===== src/rtl/rtc_pkg.sv =====
// Shared definitions for the RTC write-back path: register addresses,
// sequencer/phase state encodings and small helpers.
package rtc_pkg;

  localparam int NUM_REGS = 6;

  localparam logic [7:0] RTC_A_SEC   = 8'h21;
  localparam logic [7:0] RTC_A_MIN   = 8'h22;
  localparam logic [7:0] RTC_A_HOUR  = 8'h23;
  localparam logic [7:0] RTC_A_DAY   = 8'h24;
  localparam logic [7:0] RTC_A_MONTH = 8'h25;
  localparam logic [7:0] RTC_A_YEAR  = 8'h26;

  // Top-level sequencer: address phase / data phase per register.
  typedef enum logic [2:0] {
    ST_IDLE,
    ST_CHECK,
    ST_ADDR,
    ST_DATA,
    ST_FIN
  } seq_state_t;

  // One bus write phase: SETUP -> WR -> HOLD.
  typedef enum logic [1:0] {
    PH_IDLE,
    PH_SETUP,
    PH_WR,
    PH_HOLD
  } phase_state_t;

  function automatic logic [7:0] reg_addr(input logic [2:0] idx);
    case (idx)
      3'd0:    return RTC_A_SEC;
      3'd1:    return RTC_A_MIN;
      3'd2:    return RTC_A_HOUR;
      3'd3:    return RTC_A_DAY;
      3'd4:    return RTC_A_MONTH;
      3'd5:    return RTC_A_YEAR;
      default: return '0;
    endcase
  endfunction

  function automatic logic is_bcd(input logic [7:0] v);
    return (v[7:4] <= 4'd9) && (v[3:0] <= 4'd9);
  endfunction

endpackage


===== src/rtl/rtc_bus_wr_phase.sv =====
// One RTC bus write phase: SETUP (CS_n low, WR_n high), WR (WR_n low),
// HOLD (WR_n high). A go pulse starts a phase; a go coinciding with
// phase_done chains the next phase without releasing CS_n.
// Ports:
//   CLK, RST    clock, async active-high reset
//   go          start (or chain) a phase
//   phase_done  high in the last HOLD cycle
//   CS_n, WR_n  registered RTC strobes
module rtc_bus_wr_phase
  import rtc_pkg::*;
#(
  parameter int T_SETUP = 2,
  parameter int T_PULSE = 4,
  parameter int T_HOLD  = 2
) (
  input  logic CLK,
  input  logic RST,
  input  logic go,
  output logic phase_done,
  output logic CS_n,
  output logic WR_n
);

  localparam int T_MAX_SP = (T_SETUP > T_PULSE) ? T_SETUP : T_PULSE;
  localparam int T_MAX    = (T_MAX_SP > T_HOLD) ? T_MAX_SP : T_HOLD;
  localparam int CW       = $clog2(T_MAX + 1);

  phase_state_t  state;
  logic [CW-1:0] cnt;

  assign phase_done = (state == PH_HOLD) && (cnt == '0);

  always_ff @(posedge CLK or posedge RST) begin
    if (RST) begin
      state <= PH_IDLE;
      cnt   <= '0;
      CS_n  <= 1'b1;
      WR_n  <= 1'b1;
    end else begin
      case (state)
        PH_IDLE: begin
          if (go) begin
            state <= PH_SETUP;
            cnt   <= CW'(T_SETUP - 1);
            CS_n  <= 1'b0;
            WR_n  <= 1'b1;
          end
        end
        PH_SETUP: begin
          if (cnt == '0) begin
            state <= PH_WR;
            cnt   <= CW'(T_PULSE - 1);
            WR_n  <= 1'b0;
          end else begin
            cnt <= cnt - 1'b1;
          end
        end
        PH_WR: begin
          if (cnt == '0) begin
            state <= PH_HOLD;
            cnt   <= CW'(T_HOLD - 1);
            WR_n  <= 1'b1;
          end else begin
            cnt <= cnt - 1'b1;
          end
        end
        PH_HOLD: begin
          if (cnt == '0) begin
            if (go) begin
              state <= PH_SETUP;
              cnt   <= CW'(T_SETUP - 1);
            end else begin
              state <= PH_IDLE;
              CS_n  <= 1'b1;
            end
          end else begin
            cnt <= cnt - 1'b1;
          end
        end
        default: begin
          state <= PH_IDLE;
          CS_n  <= 1'b1;
          WR_n  <= 1'b1;
        end
      endcase
    end
  end

endmodule


===== src/rtl/rtc_write_seq.sv =====
// RTC write-back sequencer. START snapshots SEC..YEAR, then writes each
// register as an address phase followed by a data phase on the multiplexed
// AD bus. DONE pulses at the end; all outputs are registered.
// Optional feature: define BCD_CHECK_EN to validate every snapshot nibble in
// the cycle after START; an invalid nibble aborts with DONE+ERR and no bus
// activity. Without it, ERR stays 0.
// Ports:
//   CLK, RST                     clock, async active-high reset
//   START                        1-cycle write request (ignored while busy)
//   SEC,MIN,HOUR,DAY,MONTH,YEAR  BCD values to write
//   BUSY, DONE, ERR              status
//   AD_out, AD_oe, AD_n          bus byte, drive enable, 0=address/1=data
//   CS_n, WR_n, RD_n             RTC strobes (RD_n always 1)
module rtc_write_seq
  import rtc_pkg::*;
#(
  parameter int T_SETUP = 2,
  parameter int T_PULSE = 4,
  parameter int T_HOLD  = 2
) (
  input  logic       CLK,
  input  logic       RST,
  input  logic       START,
  input  logic [7:0] SEC,
  input  logic [7:0] MIN,
  input  logic [7:0] HOUR,
  input  logic [7:0] DAY,
  input  logic [7:0] MONTH,
  input  logic [7:0] YEAR,
  output logic       BUSY,
  output logic       DONE,
  output logic       ERR,
  output logic [7:0] AD_out,
  output logic       AD_oe,
  output logic       AD_n,
  output logic       CS_n,
  output logic       WR_n,
  output logic       RD_n
);

  seq_state_t state;
  logic [2:0] idx;
  logic [7:0] snap [NUM_REGS];
  logic       go;
  logic       start_go;
  logic       phase_done;
  logic       last_reg;

  assign last_reg = (idx == 3'(NUM_REGS - 1));

`ifdef BCD_CHECK_EN
  logic snap_ok;

  always_comb begin
    snap_ok = 1'b1;
    for (int unsigned i = 0; i < NUM_REGS; i++) begin
      snap_ok = snap_ok & is_bcd(snap[i]);
    end
  end

  assign start_go = (state == ST_CHECK) && snap_ok;
`else
  assign start_go = (state == ST_IDLE) && START;
`endif

  // The SETUP/WR/HOLD timing lives in the phase sub-module; this FSM only
  // tracks address vs data phase. go is combinational so the phase starts
  // on the same edge that the sequencer moves, keeping CS_n low between
  // back-to-back phases.
  assign go = start_go || (phase_done && !((state == ST_DATA) && last_reg));

  rtc_bus_wr_phase #(
    .T_SETUP(T_SETUP),
    .T_PULSE(T_PULSE),
    .T_HOLD (T_HOLD)
  ) u_phase (
    .CLK       (CLK),
    .RST       (RST),
    .go        (go),
    .phase_done(phase_done),
    .CS_n      (CS_n),
    .WR_n      (WR_n)
  );

  always_ff @(posedge CLK or posedge RST) begin
    if (RST) begin
      state  <= ST_IDLE;
      idx    <= '0;
      snap   <= '{default: '0};
      BUSY   <= 1'b0;
      DONE   <= 1'b0;
      ERR    <= 1'b0;
      AD_out <= '0;
      AD_oe  <= 1'b0;
      AD_n   <= 1'b1;
      RD_n   <= 1'b1;
    end else begin
      RD_n <= 1'b1;
      DONE <= 1'b0;
      ERR  <= 1'b0;
      case (state)
        ST_IDLE: begin
          if (START) begin
            snap <= '{SEC, MIN, HOUR, DAY, MONTH, YEAR};
            idx  <= '0;
            BUSY <= 1'b1;
`ifdef BCD_CHECK_EN
            state <= ST_CHECK;
`else
            state  <= ST_ADDR;
            AD_oe  <= 1'b1;
            AD_n   <= 1'b0;
            AD_out <= reg_addr(3'd0);
`endif
          end
        end
`ifdef BCD_CHECK_EN
        ST_CHECK: begin
          if (snap_ok) begin
            state  <= ST_ADDR;
            AD_oe  <= 1'b1;
            AD_n   <= 1'b0;
            AD_out <= reg_addr(3'd0);
          end else begin
            state <= ST_FIN;
          end
        end
`endif
        ST_ADDR: begin
          if (phase_done) begin
            state  <= ST_DATA;
            AD_n   <= 1'b1;
            AD_out <= snap[idx];
          end
        end
        ST_DATA: begin
          if (phase_done) begin
            if (last_reg) begin
              state  <= ST_FIN;
              AD_oe  <= 1'b0;
              AD_n   <= 1'b1;
              AD_out <= '0;
            end else begin
              state  <= ST_ADDR;
              idx    <= idx + 3'd1;
              AD_n   <= 1'b0;
              AD_out <= reg_addr(idx + 3'd1);
            end
          end
        end
        ST_FIN: begin
          state <= ST_IDLE;
          BUSY  <= 1'b0;
          DONE  <= 1'b1;
`ifdef BCD_CHECK_EN
          ERR <= !snap_ok;
`endif
        end
        default: begin
          state  <= ST_IDLE;
          BUSY   <= 1'b0;
          AD_oe  <= 1'b0;
          AD_n   <= 1'b1;
          AD_out <= '0;
        end
      endcase
    end
  end

endmodule


===== config.mk =====
export PLATFORM = ihp-sg13g2
export DESIGN_NAME = rtc_write_seq
export DESIGN_NICKNAME = d
export VERILOG_FILES = /design/src/rtl/rtc_pkg.sv /design/src/rtl/rtc_bus_wr_phase.sv /design/src/rtl/rtc_write_seq.sv
export SDC_FILE = /design/constraint.sdc
export NUM_CORES = 1
export LEC_CHECK = 0
export ABC_AREA = 1
export BUFFER_PORTS_ARGS = -buffer_cell sg13g2_buf_2
export CAP_MARGIN = 15
export CORE_ASPECT_RATIO = 1.4
export CORE_MARGIN = 25
export CORE_UTILIZATION = 45
export CTS_BUF_LIST = sg13g2_buf_16
export DETAILED_ROUTE_END_ITERATION = 8
export HOLD_SLACK_MARGIN = 0.03
export PLACE_DENSITY = 0.67
export SETUP_SLACK_MARGIN = 0.02
export SYNTH_ARGS = -nofsm -noshare
export SYNTH_HDL_FRONTEND = slang
export SYNTH_SLANG_ARGS = --single-unit

===== constraint.sdc =====
create_clock -name CLK -period 2.6 [get_ports CLK]
set_input_delay 0.26 -clock CLK [delete_from_list [all_inputs] [get_ports CLK]]
set_output_delay 0.26 -clock CLK [all_outputs]
set_load 0.01 [all_outputs]

==> out/summary.json, run 1 <==
{
  "outcome": "finished with violations",
  "failed_checks": "max-fanout violations",
  "total_power_mw": 4.02,
  "pins_over_their_fanout_limit": 1,
  "fin_skew_ps": 7.59,
  "worst_r2r_startpoint": "state[0]$_DFFE_PP0P_",
  "drt_iter0_markers": 110,
  "drv.max_cap_violation_count": 0,
  "grt_pass1_vias": 2885,
  "grtUsagemetal4": 0.000315,
  "rows": 37,
  "critPathArrivalTime_ps": 1510,
  "synth_cells": 370,
  "tapcell.inserted": 0,
  "yosys.area_share.xor_xnor": 0,
  "mostFrequentLayoutCells": "dfrbpq_1, nand2_1, buf_2",
  "maximum_vdd_drop_uv": 4440,
  "drc_violation_count_after_routing": 0,
  "synth_mux_area_frac": 0.118,
  "timing_worst_slew_pin_value_ps": 343,
  "cts_made_buffers": 17,
  "wire_per_inst_um": 26.5,
  "core-area_sq_mm": 0.0141,
  "timing_worst_setup_path_type": "register to register",
  "setup_tns_ps": 0,
  "critical-path-top-cell-by-count": "buf_1",
  "timing.max_slew.rel_slack": 0.863,
  "cts_setup_buffers": 0,
  "cts_max_path_buffers": 2,
  "timing.critical_path.buf_inv": 4,
  "cts_tree": "done",
  "route.antenna.remaining_nets": 0,
  "overflow_after_grt": 0,
  "synth.ff_latch_count": 73,
  "dieWidth_um": 151,
  "start_util": 0.459,
  "routed_wl_mm": 12.4,
  "seq_area_frac_synth": 0.553,
  "crit_start": "state[0]$_DFFE_PP0P_",
  "grt.total_usage": 0.0610,
  "timing.final.crit_share": 0.546,
  "global_route.peak_usage_layer": "Metal2",
  "worstPathRequired_ps": 2690,
  "place.detailed.hpwl_mm": 9.78,
  "detailroute.wirelength.metal3_mm": 4.92,
  "worstReg2RegEnd": "snap[36]$_DFFE_PP0P_",
  "min_path_type": "primary input to register",
  "avgViaCountPerCell": 5.71,
  "cp_cell_sequence": "nor2_2, nand2_2, inv_2, nand2_2, buf_1, buf_1, buf_1, mux2_1",
  "die_area_sq_mm": 0.0290,
  "area_growth_syn_to_layout_pct": 21.6,
  "clock_latency_ps": 220,
  "grt_setup_unrepaired": "false",
  "critPathLaunchType": "register",
  "final_period_minus_worst_setup_slack_ps": 1420,
  "yosysWarningCount": 1,
  "finalHoldViolations": 0,
  "global_route_track_usage_on_metal3": 0.0856,
  "grt_first_pass_wirelength_mm": 19.3,
  "path_delay_family": "buffers and inverters",
  "ys_dominant_reg_cell": "dfrbpq_1",
  "pwr_density_cell_mw_per_mm2": 511,
  "dr.pass1.iters": 4,
  "post_synth_num_cell_types": 27,
  "metal4_wirelength_um": 110,
  "synth_compound_gate_area_share": 0.0631,
  "gp_congestion": 0.490,
  "cp.depth": 8,
  "ctsHtreeMaxLevel": 4,
  "cts.sink_count": 73,
  "synth_area_sq_mm": 0.00647,
  "maximum_number_of_pins_on_one_net_before_global_route_repair": 17,
  "synth-simple-area-share": 0.214,
  "route.vias.total": 2680,
  "timing.critical_path.fanout_max": 8,
  "design.portCount": 67,
  "die-height_um": 192,
  "post_route_cells_drive_above_1_share": 0.207,
  "max_clock_freq_mhz": 705,
  "gr-usage-metal2": 0.169,
  "worst_setup_path_endpoint": "snap[36]$_DFFE_PP0P_",
  "layout_commonest_cell": "dfrbpq_1",
  "fill_cell_total_of_the_finished_layout": 760,
  "antenna_cells_inserted": 0,
  "postSynthAreaPerCell_sq_um": 17.5,
  "leakage_power_total_nw": 442,
  "post_cts_resized": 0,
  "clock_pin_slew_on_the_worst_setup_and_hold_paths_ps": 20,
  "antenna_found_initial": 0,
  "crit_slowest_cell": "buf_1",
  "io_buffers": 64,
  "worst_r2r_path_depth": 8,
  "regToRegSetupSlack_ps": 1180,
  "clockRootBuffer": "buf_16",
  "crit_path_max_incr_delay_ps": 240,
  "largest_family_of_logic_cells_by_synthesized_area": "simple AND/OR/NAND/NOR gates",
  "setup.worst_path.end_class": "register",
  "metal2_wire_length_mm": 7.38,
  "cts_hold_buffers": 0,
  "nets": 515,
  "slew_violations": 0,
  "syn-num-nets": 421,
  "report.final.setup_viol": 0
}
[synth_stat cells, types with 6 or more instances]
library cell  instances  area share
dfrbpq_1             73        0.55
nor2_1               35       0.039
buf_2                 8       0.011
mux2_1               42        0.12
nor2b_1               8       0.011
nand2b_1             22       0.031
inv_1                24       0.020
nand2_2               6       0.010
nand2_1              71       0.080
nand3_1              17       0.024
a21oi_1              21       0.029
o21ai_1              15       0.021
[stage by stage]
| stage | hold WS [ps] | setup WS [ps] | instances | util | cell area [sq um] |
|---|---|---|---|---|---|
| global route | 212 | 1070 | 469 | 0.558 | 7870 |
| detailed placement | 287 | 1190 | 445 | 0.501 | 7060 |
| global placement | 279 | 1210 | 445 | 0.501 | 7060 |
| finish | 235 | 1180 | 469 | 0.558 | 7870 |
| CTS | 221 | 1170 | 469 | 0.558 | 7870 |
| floorplan | 269 | 861 | 370 | - | 6470 |
[registers in the layout, indices dropped and copies added, names as in the netlist]
signal,cells
snap,48
AD_out,8
idx,3
state,3
u_phase.cnt,3
u_phase.state,2
AD_n,1
AD_oe,1
BUSY,1
DONE,1
u_phase.CS_n,1
u_phase.WR_n,1
[cell type report]
type / count / area, sq um / area share
inverters: 27 / 152 / 0.0194
flip-flops and latches: 73 / 3580 / 0.455
multi-input cells: 254 / 2550 / 0.324
clock inverters: 7 / 38.1 / 0.00484
repair buffers: 89 / 762 / 0.0969
tie cells: 2 / 14.5 / 0.00185
clock buffers: 17 / 771 / 0.0980
[metal layers]
metal | up-vias | part of all wire
Metal1 | 1466 | -
Metal2 | 1192 | 0.59
Metal3 | 22 | 0.40
Metal4 | 0 | 0.0089
Metal5 | - | 0
[tightest hold or removal path, stage by stage]
cell     delay [ps]
buf_2            50
nor2_1           30
a21oi_1          40
[cell families after synthesis]
family | Yosys count
compound gates | 43
buf+inv | 41
flops | 73
mux | 42
other cells | 2
simple gates | 169
[how the worst min path moves through the flow]
stage	depth (start not counted)	to	slack (ps)	start
finish	3	snap[9]$_DFFE_PP0P_	230	MONTH[1]
global route	2	snap[24]$_DFFE_PP0P_	210	HOUR[0]
CTS	3	snap[9]$_DFFE_PP0P_	220	MONTH[1]
detailed placement	2	u_phase.WR_n$_DFFE_PP1P_	290	u_phase.WR_n$_DFFE_PP1P_
global placement	2	AD_oe$_DFFE_PP0P_	280	AD_oe$_DFFE_PP0P_
floorplan	2	snap[33]$_DFFE_PP0P_	270	snap[33]$_DFFE_PP0P_
[power by group]
part | switching (mW) | internal [mW] | total [mW]
registers | 0.108 | 1.83 | 1.94
logic | 0.432 | 0.320 | 0.753
clock network | 0.378 | 0.949 | 1.33
Power figures use the tool's default switching activity.
==> run 2: changes to the inputs <==
--- a/config.mk
+++ b/config.mk
@@ -14,7 +14,7 @@
 export CTS_BUF_LIST = sg13g2_buf_16
 export DETAILED_ROUTE_END_ITERATION = 8
 export HOLD_SLACK_MARGIN = 0.03
-export PLACE_DENSITY = 0.67
+export PLACE_DENSITY = 0.69
 export SETUP_SLACK_MARGIN = 0.02
 export SYNTH_ARGS = -nofsm -noshare
 export SYNTH_HDL_FRONTEND = slang
==> constraint.sdc (replaced) <==
create_clock -name CLK -period 1.2 [get_ports CLK]
set_input_delay 0.12 -clock CLK [delete_from_list [all_inputs] [get_ports CLK]]
set_output_delay 0.12 -clock CLK [all_outputs]
set_load 0.01 [all_outputs]
==> run 2 against run 1 <==
The flow still finishes with violations (max-fanout violations). Clock-buffer cell count unchanged. Design area is 2.4% higher. Critical path depth down 1. Flip-flop and latch count stayed put. Highest routed layer unchanged. Maximum frequency rose by 31%. Final cell count is 3.6% higher. Largest power group unchanged. Critical path type unchanged. Register-to-register slack got worse by 1100 ps. Utilization rose by 1.4 points. Via count rose by 3.1%.
==> out/summary.json, run 2 (synthesis gave the netlist of run 1 again) <==
{
  "setup.worst_path.end_class": "register",
  "routed_wl": {"value": 12.7, "unit": "mm", "change": "+2.0%"},
  "finish.instance_area": {"value": 0.00806, "unit": "sq mm", "change": "+2.4%"},
  "route.vias.total": {"value": 2764, "change": "+3.1%"},
  "critical-path-top-cell-by-count": "nand2_2",
  "fin_skew": {"value": 8.95, "unit": "ps", "change": "+1.36 ps"},
  "antenna_cells_inserted": {"value": 0, "change": "unchanged"},
  "setup_tns": {"value": 0, "unit": "ps", "change": "unchanged"},
  "die_area": {"value": 0.0290, "unit": "sq mm", "change": "unchanged"},
  "post_route_cells_drive_above_1_share": {"value": 0.228, "change": "+0.0216"},
  "tapcell.inserted": {"value": 0, "change": "unchanged"},
  "cts_tree": "done",
  "timing.critical_path.buf_inv": {"value": 3, "change": "-1"},
  "ctsHtreeMaxLevel": {"value": 4, "change": "unchanged"},
  "cts_hold_buffers": {"value": 0, "change": "unchanged"},
  "failed_checks": "max-fanout violations",
  "cp_cell_sequence": "nor2_2, nand2_2, inv_2, nand2_2, buf_4, buf_1, mux2_1",
  "overflow_after_grt": {"value": 0, "change": "unchanged"},
  "io_buffers": {"value": 64, "change": "unchanged"},
  "grt_setup_unrepaired": "false",
  "dieWidth": {"value": 151, "unit": "um", "change": "unchanged"},
  "worst_r2r_path_depth": {"value": 7, "change": "-1"},
  "drt_iter0_markers": {"value": 139, "change": "+26%"},
  "largestRegisters": "snap (48), AD_out (8)",
  "pwr_density_cell": {"value": 1080, "unit": "mW/mm^2", "change": "+110%"},
  "route.antenna.remaining_nets": {"value": 0, "change": "unchanged"},
  "layout_commonest_cell": "dfrbpq_1",
  "worstReg2RegEnd": "snap[29]$_DFFE_PP0P_",
  "finalHoldViolations": {"value": 0, "change": "unchanged"},
  "global_route.peak_usage_layer": "Metal2",
  "avgViaCountPerCell": {"value": 5.69, "change": "-0.47%"},
  "core-area": {"value": 0.0141, "unit": "sq mm", "change": "unchanged"},
  "timing.max_slew.rel_slack": {"value": 0.901, "change": "+0.0380"},
  "largest_reg_flops": {"value": 48, "change": "unchanged"},
  "rows": {"value": 37, "change": "unchanged"},
  "maximum_number_of_pins_on_one_net_before_global_route_repair": {"value": 17, "change": "unchanged"},
  "holdPathStages": {"value": 3, "change": "unchanged"},
  "grt_first_pass_wirelength": {"value": 19.6, "unit": "mm", "change": "+1.5%"},
  "cp.depth": {"value": 7, "change": "-1"},
  "crit_path_max_incr_delay": {"value": 200, "unit": "ps", "change": "-40 ps"},
  "max_clock_freq": {"value": 925, "unit": "MHz", "change": "+31%"},
  "clock_latency": {"value": 210, "unit": "ps", "change": "about the same"},
  "mostFrequentLayoutCells": "dfrbpq_1, nand2_1, buf_2",
  "design.portCount": {"value": 67, "change": "unchanged"},
  "maximum_vdd_drop": {"value": 8870, "unit": "uV", "change": "+100%"},
  "gr-usage-metal2": {"value": 0.165, "change": "-0.00347"},
  "path_delay_family": "buffers and inverters",
  "drv.max_cap_violation_count": {"value": 0, "change": "unchanged"},
  "clock_pin_slew_on_the_worst_setup_and_hold_paths": {"value": 20, "unit": "ps", "change": "about the same"},
  "top_register": "snap",
  "outcome": "finished with violations",
  "antenna_found_initial": {"value": 0, "change": "unchanged"},
  "min_path_type": "primary input to register",
  "gp_congestion": {"value": 0.487, "change": "-0.75%"},
  "nets": {"value": 532, "change": "+3.3%"},
  "report.final.setup_viol": {"value": 0, "change": "unchanged"},
  "clockRootBuffer": "buf_16",
  "grt_pass1_vias": {"value": 2971, "change": "+3.0%"},
  "pins_over_their_fanout_limit": {"value": 1, "change": "unchanged"},
  "wire_per_inst": {"value": 26.1, "unit": "um", "change": "-1.6%"},
  "crit_start": "state[0]$_DFFE_PP0P_",
  "slew_violations": {"value": 0, "change": "unchanged"},
  "crit_slowest_cell": "dfrbpq_1",
  "grt.total_usage": {"value": 0.0612, "change": "+0.000170"},
  "cts_made_buffers": {"value": 17, "change": "unchanged"},
  "die-height": {"value": 192, "unit": "um", "change": "unchanged"},
  "global_route_track_usage_on_metal3": {"value": 0.0875, "change": "+0.00189"},
  "cts.sink_count": {"value": 73, "change": "unchanged"},
  "worst_r2r_startpoint": "state[0]$_DFFE_PP0P_",
  "dr.pass1.iters": {"value": 4, "change": "unchanged"},
  "fill_cell_total_of_the_finished_layout": {"value": 758, "change": "-0.26%"},
  "metal4_wirelength": {"value": 520, "unit": "um", "change": "+370%"},
  "critPathArrivalTime": {"value": 1170, "unit": "ps", "change": "-340 ps"},
  "start_util": {"value": 0.459, "change": "unchanged"},
  "worst_setup_path_endpoint": "snap[29]$_DFFE_PP0P_",
  "place_area": {"value": 0.00724, "unit": "sq mm", "change": "+2.6%"},
  "detailroute.wirelength.metal3": {"value": 5.11, "unit": "mm", "change": "+3.7%"},
  "cts_max_path_buffers": {"value": 2, "change": "unchanged"},
  "regToRegSetupSlack": {"value": 120, "unit": "ps", "change": "-1060 ps"},
  "timing.critical_path.fanout_max": {"value": 7, "change": "-1"},
  "grtUsagemetal4": {"value": 0.00205, "change": "+0.00173"},
  "area_growth_syn_to_layout_pct": 24.6,
  "timing.final.crit_share": {"value": 0.901, "change": "+0.356"},
  "worstPathRequired": {"value": 1290, "unit": "ps", "change": "-1400 ps"},
  "place.detailed.hpwl": {"value": 10.3, "unit": "mm", "change": "+5.4%"},
  "metal2_wire_length": {"value": 7.04, "unit": "mm", "change": "-4.7%"},
  "critPathLaunchType": "register",
  "total_power": {"value": 8.73, "unit": "mW", "change": "+120%"},
  "final_period_minus_worst_setup_slack": {"value": 1080, "unit": "ps", "change": "-337 ps"},
  "drc_violation_count_after_routing": {"value": 0, "change": "unchanged"},
  "timing_worst_setup_path_type": "register to register",
  "leakage_power_total": {"value": 434, "unit": "nW", "change": "-1.9%"},
  "timing_worst_slew_pin_value": {"value": 248, "unit": "ps", "change": "-95.2 ps"}
}
## run 2: how the worst min path moves through the flow
stage	from	endpoint
5_1_grt	YEAR[6]	snap[6]$_DFFE_PP0P_
3_5_place_dp	AD_out[3]$_DFFE_PP0P_	AD_out[3]$_DFFE_PP0P_
2_1_floorplan	DAY[1]	snap[17]$_DFFE_PP0P_
6_report	YEAR[6]	snap[6]$_DFFE_PP0P_
4_1_cts	YEAR[6]	snap[6]$_DFFE_PP0P_
3_3_place_gp	AD_oe$_DFFE_PP0P_	AD_oe$_DFFE_PP0P_
## run 2: timing repair
item                       in CTS  in global routing
setup buffers                   0                  1
setup endpoints to repair       0                 14
gates resized for setup         0                  1
## run 2: worst register-to-register path, stage delays in order, from the launching register on
cell	delay, ps
dfrbpq_1	200
nor2_2	80
nand2_2	90
inv_2	60
nand2_2	110
buf_4	130
buf_1	130
mux2_1	160
## run 2: cell type report
class	instances	area [sq um]	area share
Multi-Input combinational cell	254	2550	0.317
Clock inverter	7	38.1	0.00473
Timing Repair Buffer	106	951	0.118
Inverter	27	154	0.0191
Sequential cell	73	3580	0.444
Clock buffer	17	771	0.0957
Tie cell	2	14.5	0.00180
## run 2: layer usage
| metal | vias up | share of wire |
|---|---|---|
| Metal5 | - | 0 |
| Metal4 | 0 | 0.041 |
| Metal3 | 66 | 0.40 |
| Metal2 | 1203 | 0.56 |
| Metal1 | 1495 | - |
## run 2: power by group
part           internal, mW  switching (mW)  total [mW]
clock network          2.06           0.799        2.85
logic                 0.739           0.944        1.68
registers              3.97           0.227        4.20
## run 2: per-stage QoR
step	worst slack, ps	util	cells	hold slack, ps
floorplan	238	-	370	234
global placement	130	0.513	461	280
detailed placement	105	0.513	461	287
CTS	92.0	0.571	485	74.6
global route	24.7	0.571	486	81.6
finish	118	0.571	486	85.3
==> run 3: changes to the inputs <==
--- a/config.mk
+++ b/config.mk
@@ -8,13 +8,15 @@
 export ABC_AREA = 1
 export BUFFER_PORTS_ARGS = -buffer_cell sg13g2_buf_2
 export CAP_MARGIN = 15
+export CELL_PAD_IN_SITES_DETAIL_PLACEMENT = 2
+export CELL_PAD_IN_SITES_GLOBAL_PLACEMENT = 2
 export CORE_ASPECT_RATIO = 1.4
 export CORE_MARGIN = 25
-export CORE_UTILIZATION = 45
+export CORE_UTILIZATION = 34
 export CTS_BUF_LIST = sg13g2_buf_16
 export DETAILED_ROUTE_END_ITERATION = 8
 export HOLD_SLACK_MARGIN = 0.03
-export PLACE_DENSITY = 0.69
+export PLACE_DENSITY = 0.77
 export SETUP_SLACK_MARGIN = 0.02
 export SYNTH_ARGS = -nofsm -noshare
 export SYNTH_HDL_FRONTEND = slang
==> run 3 against run 2 <==
The flow still finishes with violations (max-fanout violations). Routed wire length is 22% higher. Sequential share of layout area is 0.38 points lower. Total power up 1.9%. Utilization down 13 points. Register-to-register slack got worse by 20 ps. Global-route usage is essentially flat. Design area grew 0.86%. Non-clock buffer count rose by 9. Clock skew grew 2.9 ps. Clock power grew 2%. Largest power group unchanged.
==> out/summary.json, run 3 (synthesis gave the netlist of run 1 again) <==
{
  "max_clock_freq": {"value": 905, "unit": "MHz", "change": "-2.1%"},
  "nets": {"value": 541, "change": "+1.7%"},
  "start_util": {"value": 0.352, "change": "-0.107"},
  "antenna_found_initial": {"value": 0, "change": "unchanged"},
  "critPathArrivalTime": {"value": 1190, "unit": "ps", "change": "+20 ps"},
  "wire_per_inst": {"value": 31.2, "unit": "um", "change": "+20%"},
  "path_delay_family": "simple AND/OR/NAND/NOR gates",
  "crit_path_max_incr_delay": {"value": 220, "unit": "ps", "change": "+20 ps"},
  "grtUsagemetal4": {"value": 0, "change": "-0.00205"},
  "global_route_track_usage_on_metal3": {"value": 0.0811, "change": "-0.00638"},
  "maximum_number_of_pins_on_one_net_before_global_route_repair": {"value": 17, "change": "unchanged"},
  "antenna_cells_inserted": {"value": 0, "change": "unchanged"},
  "placed_cells_incl_taps": {"value": 465, "change": "+0.87%"},
  "timing_worst_setup_path_type": "register to register",
  "place.detailed.hpwl": {"value": 12.5, "unit": "mm", "change": "+21%"},
  "fill_cell_total_of_the_finished_layout": {"value": 1216, "change": "+60%"},
  "leakage_power_total": {"value": 678, "unit": "nW", "change": "+56%"},
  "timing.critical_path.buf_inv": {"value": 0, "change": "-3"},
  "gr-usage-metal2": {"value": 0.175, "change": "+0.00989"},
  "fin_skew": {"value": 11.8, "unit": "ps", "change": "+2.87 ps"},
  "grt_pass1_vias": {"value": 3219, "change": "+8.3%"},
  "timing.final.crit_share": {"value": 0.920, "change": "+0.0192"},
  "grt_first_pass_wirelength": {"value": 23.6, "unit": "mm", "change": "+20%"},
  "grt.total_usage": {"value": 0.0612, "change": "about the same"},
  "setup_tns": {"value": 0, "unit": "ps", "change": "unchanged"},
  "timing_worst_slew_pin_value": {"value": 266, "unit": "ps", "change": "+18.3 ps"},
  "pwr_density_cell": {"value": 1100, "unit": "mW/mm^2", "change": "+1.1%"},
  "tapcell.inserted": {"value": 0, "change": "unchanged"},
  "sw_frac_of_total": {"value": 0.239, "change": "+0.0135"},
  "rows": {"value": 42, "change": "+14%"},
  "proportion_of_power_drawn_by_flip_flops_and_latches": {"value": 0.474, "change": "-0.006"},
  "report.final.setup_viol": {"value": 0, "change": "unchanged"},
  "area_growth_syn_to_layout_pct": 25.6,
  "clock_latency": {"value": 220, "unit": "ps", "change": "about the same"},
  "avgViaCountPerCell": {"value": 5.73, "change": "+0.67%"},
  "timing.critical_path.fanout_max": {"value": 5, "change": "-2"},
  "cts_made_buffers": {"value": 17, "change": "unchanged"},
  "post_route_cells_drive_above_1_share": {"value": 0.224, "change": "-0.00415"},
  "cp_cell_sequence": "nor3_2, nand2b_2, nand2_1, nand2_2, nor2_2, nor2_1, a21oi_1",
  "drv.max_cap_violation_count": {"value": 0, "change": "unchanged"},
  "design.portCount": {"value": 67, "change": "unchanged"},
  "outcome": "finished with violations",
  "timing.max_slew.rel_slack": {"value": 0.894, "change": "-0.00729"},
  "overflow_after_grt": {"value": 0, "change": "unchanged"},
  "finalHoldViolations": {"value": 0, "change": "unchanged"},
  "cts_tree": "done",
  "power_report.internal_total": {"value": 6.77, "unit": "mW", "change": "+0.16%"},
  "drc_violation_count_after_routing": {"value": 0, "change": "unchanged"},
  "maximum_vdd_drop": {"value": 10300, "unit": "uV", "change": "+17%"},
  "critPathLaunchType": "register",
  "dr.pass1.iters": {"value": 6, "change": "+2"},
  "route.vias.total": {"value": 2834, "change": "+2.5%"},
  "cts.sink_count": {"value": 73, "change": "unchanged"},
  "cts_max_path_buffers": {"value": 2, "change": "unchanged"},
  "multi_input_area": {"value": 0.00256, "unit": "sq mm", "change": "+0.28%"},
  "post_layout_nonfiller_instances": {"value": 495, "change": "+1.9%"},
  "route.antenna.remaining_nets": {"value": 0, "change": "unchanged"},
  "core-area": {"value": 0.0184, "unit": "sq mm", "change": "+30%"},
  "routed_wl": {"value": 15.5, "unit": "mm", "change": "+22%"},
  "mostFrequentLayoutCells": "dfrbpq_1, nand2_1, buf_2",
  "gp_congestion": {"value": 0.472, "change": "-3.0%"},
  "total_switching_power": {"value": 2.13, "unit": "mW", "change": "+8.0%"},
  "dieWidth": {"value": 167, "unit": "um", "change": "+10%"},
  "layout_commonest_cell": "dfrbpq_1",
  "clock_pin_slew_on_the_worst_setup_and_hold_paths": {"value": 20, "unit": "ps", "change": "about the same"},
  "clockRootBuffer": "buf_16",
  "global_route.peak_usage_layer": "Metal2",
  "setup.worst_path.end_class": "register",
  "min_path_type": "primary input to register",
  "failed_checks": "max-fanout violations",
  "worstPathRequired": {"value": 1290, "unit": "ps", "change": "about the same"},
  "final_period_minus_worst_setup_slack": {"value": 1100, "unit": "ps", "change": "+23.0 ps"},
  "die-height": {"value": 213, "unit": "um", "change": "+11%"},
  "cts_hold_buffers": {"value": 0, "change": "unchanged"},
  "largestRegisters": "snap (48), AD_out (8)",
  "grt_setup_unrepaired": "true",
  "ctsHtreeMaxLevel": {"value": 4, "change": "unchanged"},
  "die_area": {"value": 0.0355, "unit": "sq mm", "change": "+22%"},
  "pins_over_their_fanout_limit": {"value": 1, "change": "unchanged"},
  "power.share.combinational": {"value": 0.201, "change": "+0.008"},
  "area.sequential": {"value": 0.00358, "unit": "sq mm", "change": "unchanged"},
  "slew_violations": {"value": 0, "change": "unchanged"},
  "io_buffers": {"value": 64, "change": "unchanged"},
  "crit_slowest_cell": "dfrbpq_1",
  "drt_iter0_markers": {"value": 123, "change": "-12%"},
  "share_clk_of_total_power": {"value": 0.326, "change": "about the same"},
  "whs": {"value": 83.8, "unit": "ps", "change": "-1.52 ps"},
  "top_register": "snap",
  "largest_reg_flops": {"value": 48, "change": "unchanged"}
}
## run 3: cell count changes in the layout (fill, tap and decap cells not counted), sizes merged
| cell | change |
|---|---|
| buf | +9 |
## run 3: metal layers
| layer | routed length (um) | up-vias |
|---|---|---|
| Metal5 | 4 | - |
| Metal4 | 127 | 2 |
| Metal3 | 5580 | 31 |
| Metal2 | 9750 | 1290 |
| Metal1 | - | 1511 |
## run 3: cell type report
| type | instances | area share |
|---|---|---|
| Tie cell | 2 | 0.00179 |
| Clock buffer | 17 | 0.0949 |
| Clock inverter | 7 | 0.00469 |
| Inverter | 27 | 0.0190 |
| Multi-Input combinational cell | 254 | 0.315 |
| Sequential cell | 73 | 0.440 |
| Timing Repair Buffer | 115 | 0.125 |
## run 3: power groups by stage
stage	registers, mW	logic, mW	clock network, mW
finish	4.22	1.79	2.90
global route	4.27	2.03	3.04
CTS	4.23	1.82	2.95
detailed placement	4.25	1.79	0
global placement	4.23	1.72	0
floorplan	4.16	1.15	0
## run 3: stage by stage
step	worst slack, ps	total power, mW	instance area (sq um)	util
CTS	66.8	8.99	8090	0.441
global route	7.35	9.34	8120	0.442
finish	95.5	8.90	8120	0.442
global placement	27.3	5.95	7250	0.395
floorplan	238	5.32	6470	-
detailed placement	9.21	6.04	7250	0.395
## run 3: path summary, 6_finish.rpt
kind / start / to / slack (ps) / cells after the start
worst max-delay path: u_phase.cnt[0]$_DFF_PP0_ / AD_out[0]$_DFFE_PP0P_ / 100 / 7
worst min-delay path: MIN[2] / snap[34]$_DFFE_PP0P_ / 80 / 3
worst max register to register: u_phase.cnt[0]$_DFF_PP0_ / AD_out[0]$_DFFE_PP0P_ / 100 / 7
worst min register to register: u_phase.CS_n$_DFFE_PP1P_ / u_phase.CS_n$_DFFE_PP1P_ / 290 / 2
max in group asynchronous: RST / AD_out[0]$_DFFE_PP0P_ / 630 / 4
min in group asynchronous: RST / snap[33]$_DFFE_PP0P_ / 350 / 3
## run 3: what timing repair did
action,in CTS,in global routing
resized for setup,0,3
pin swaps,1,2
setup buffers,4,3
setup endpoints to repair,18,32
## run 3: worst register-to-register path: cells and delay by family (launching register included)
family          cells  stage delay (ps)
simple gates        6              690
flops               1              220
compound gates      1               70
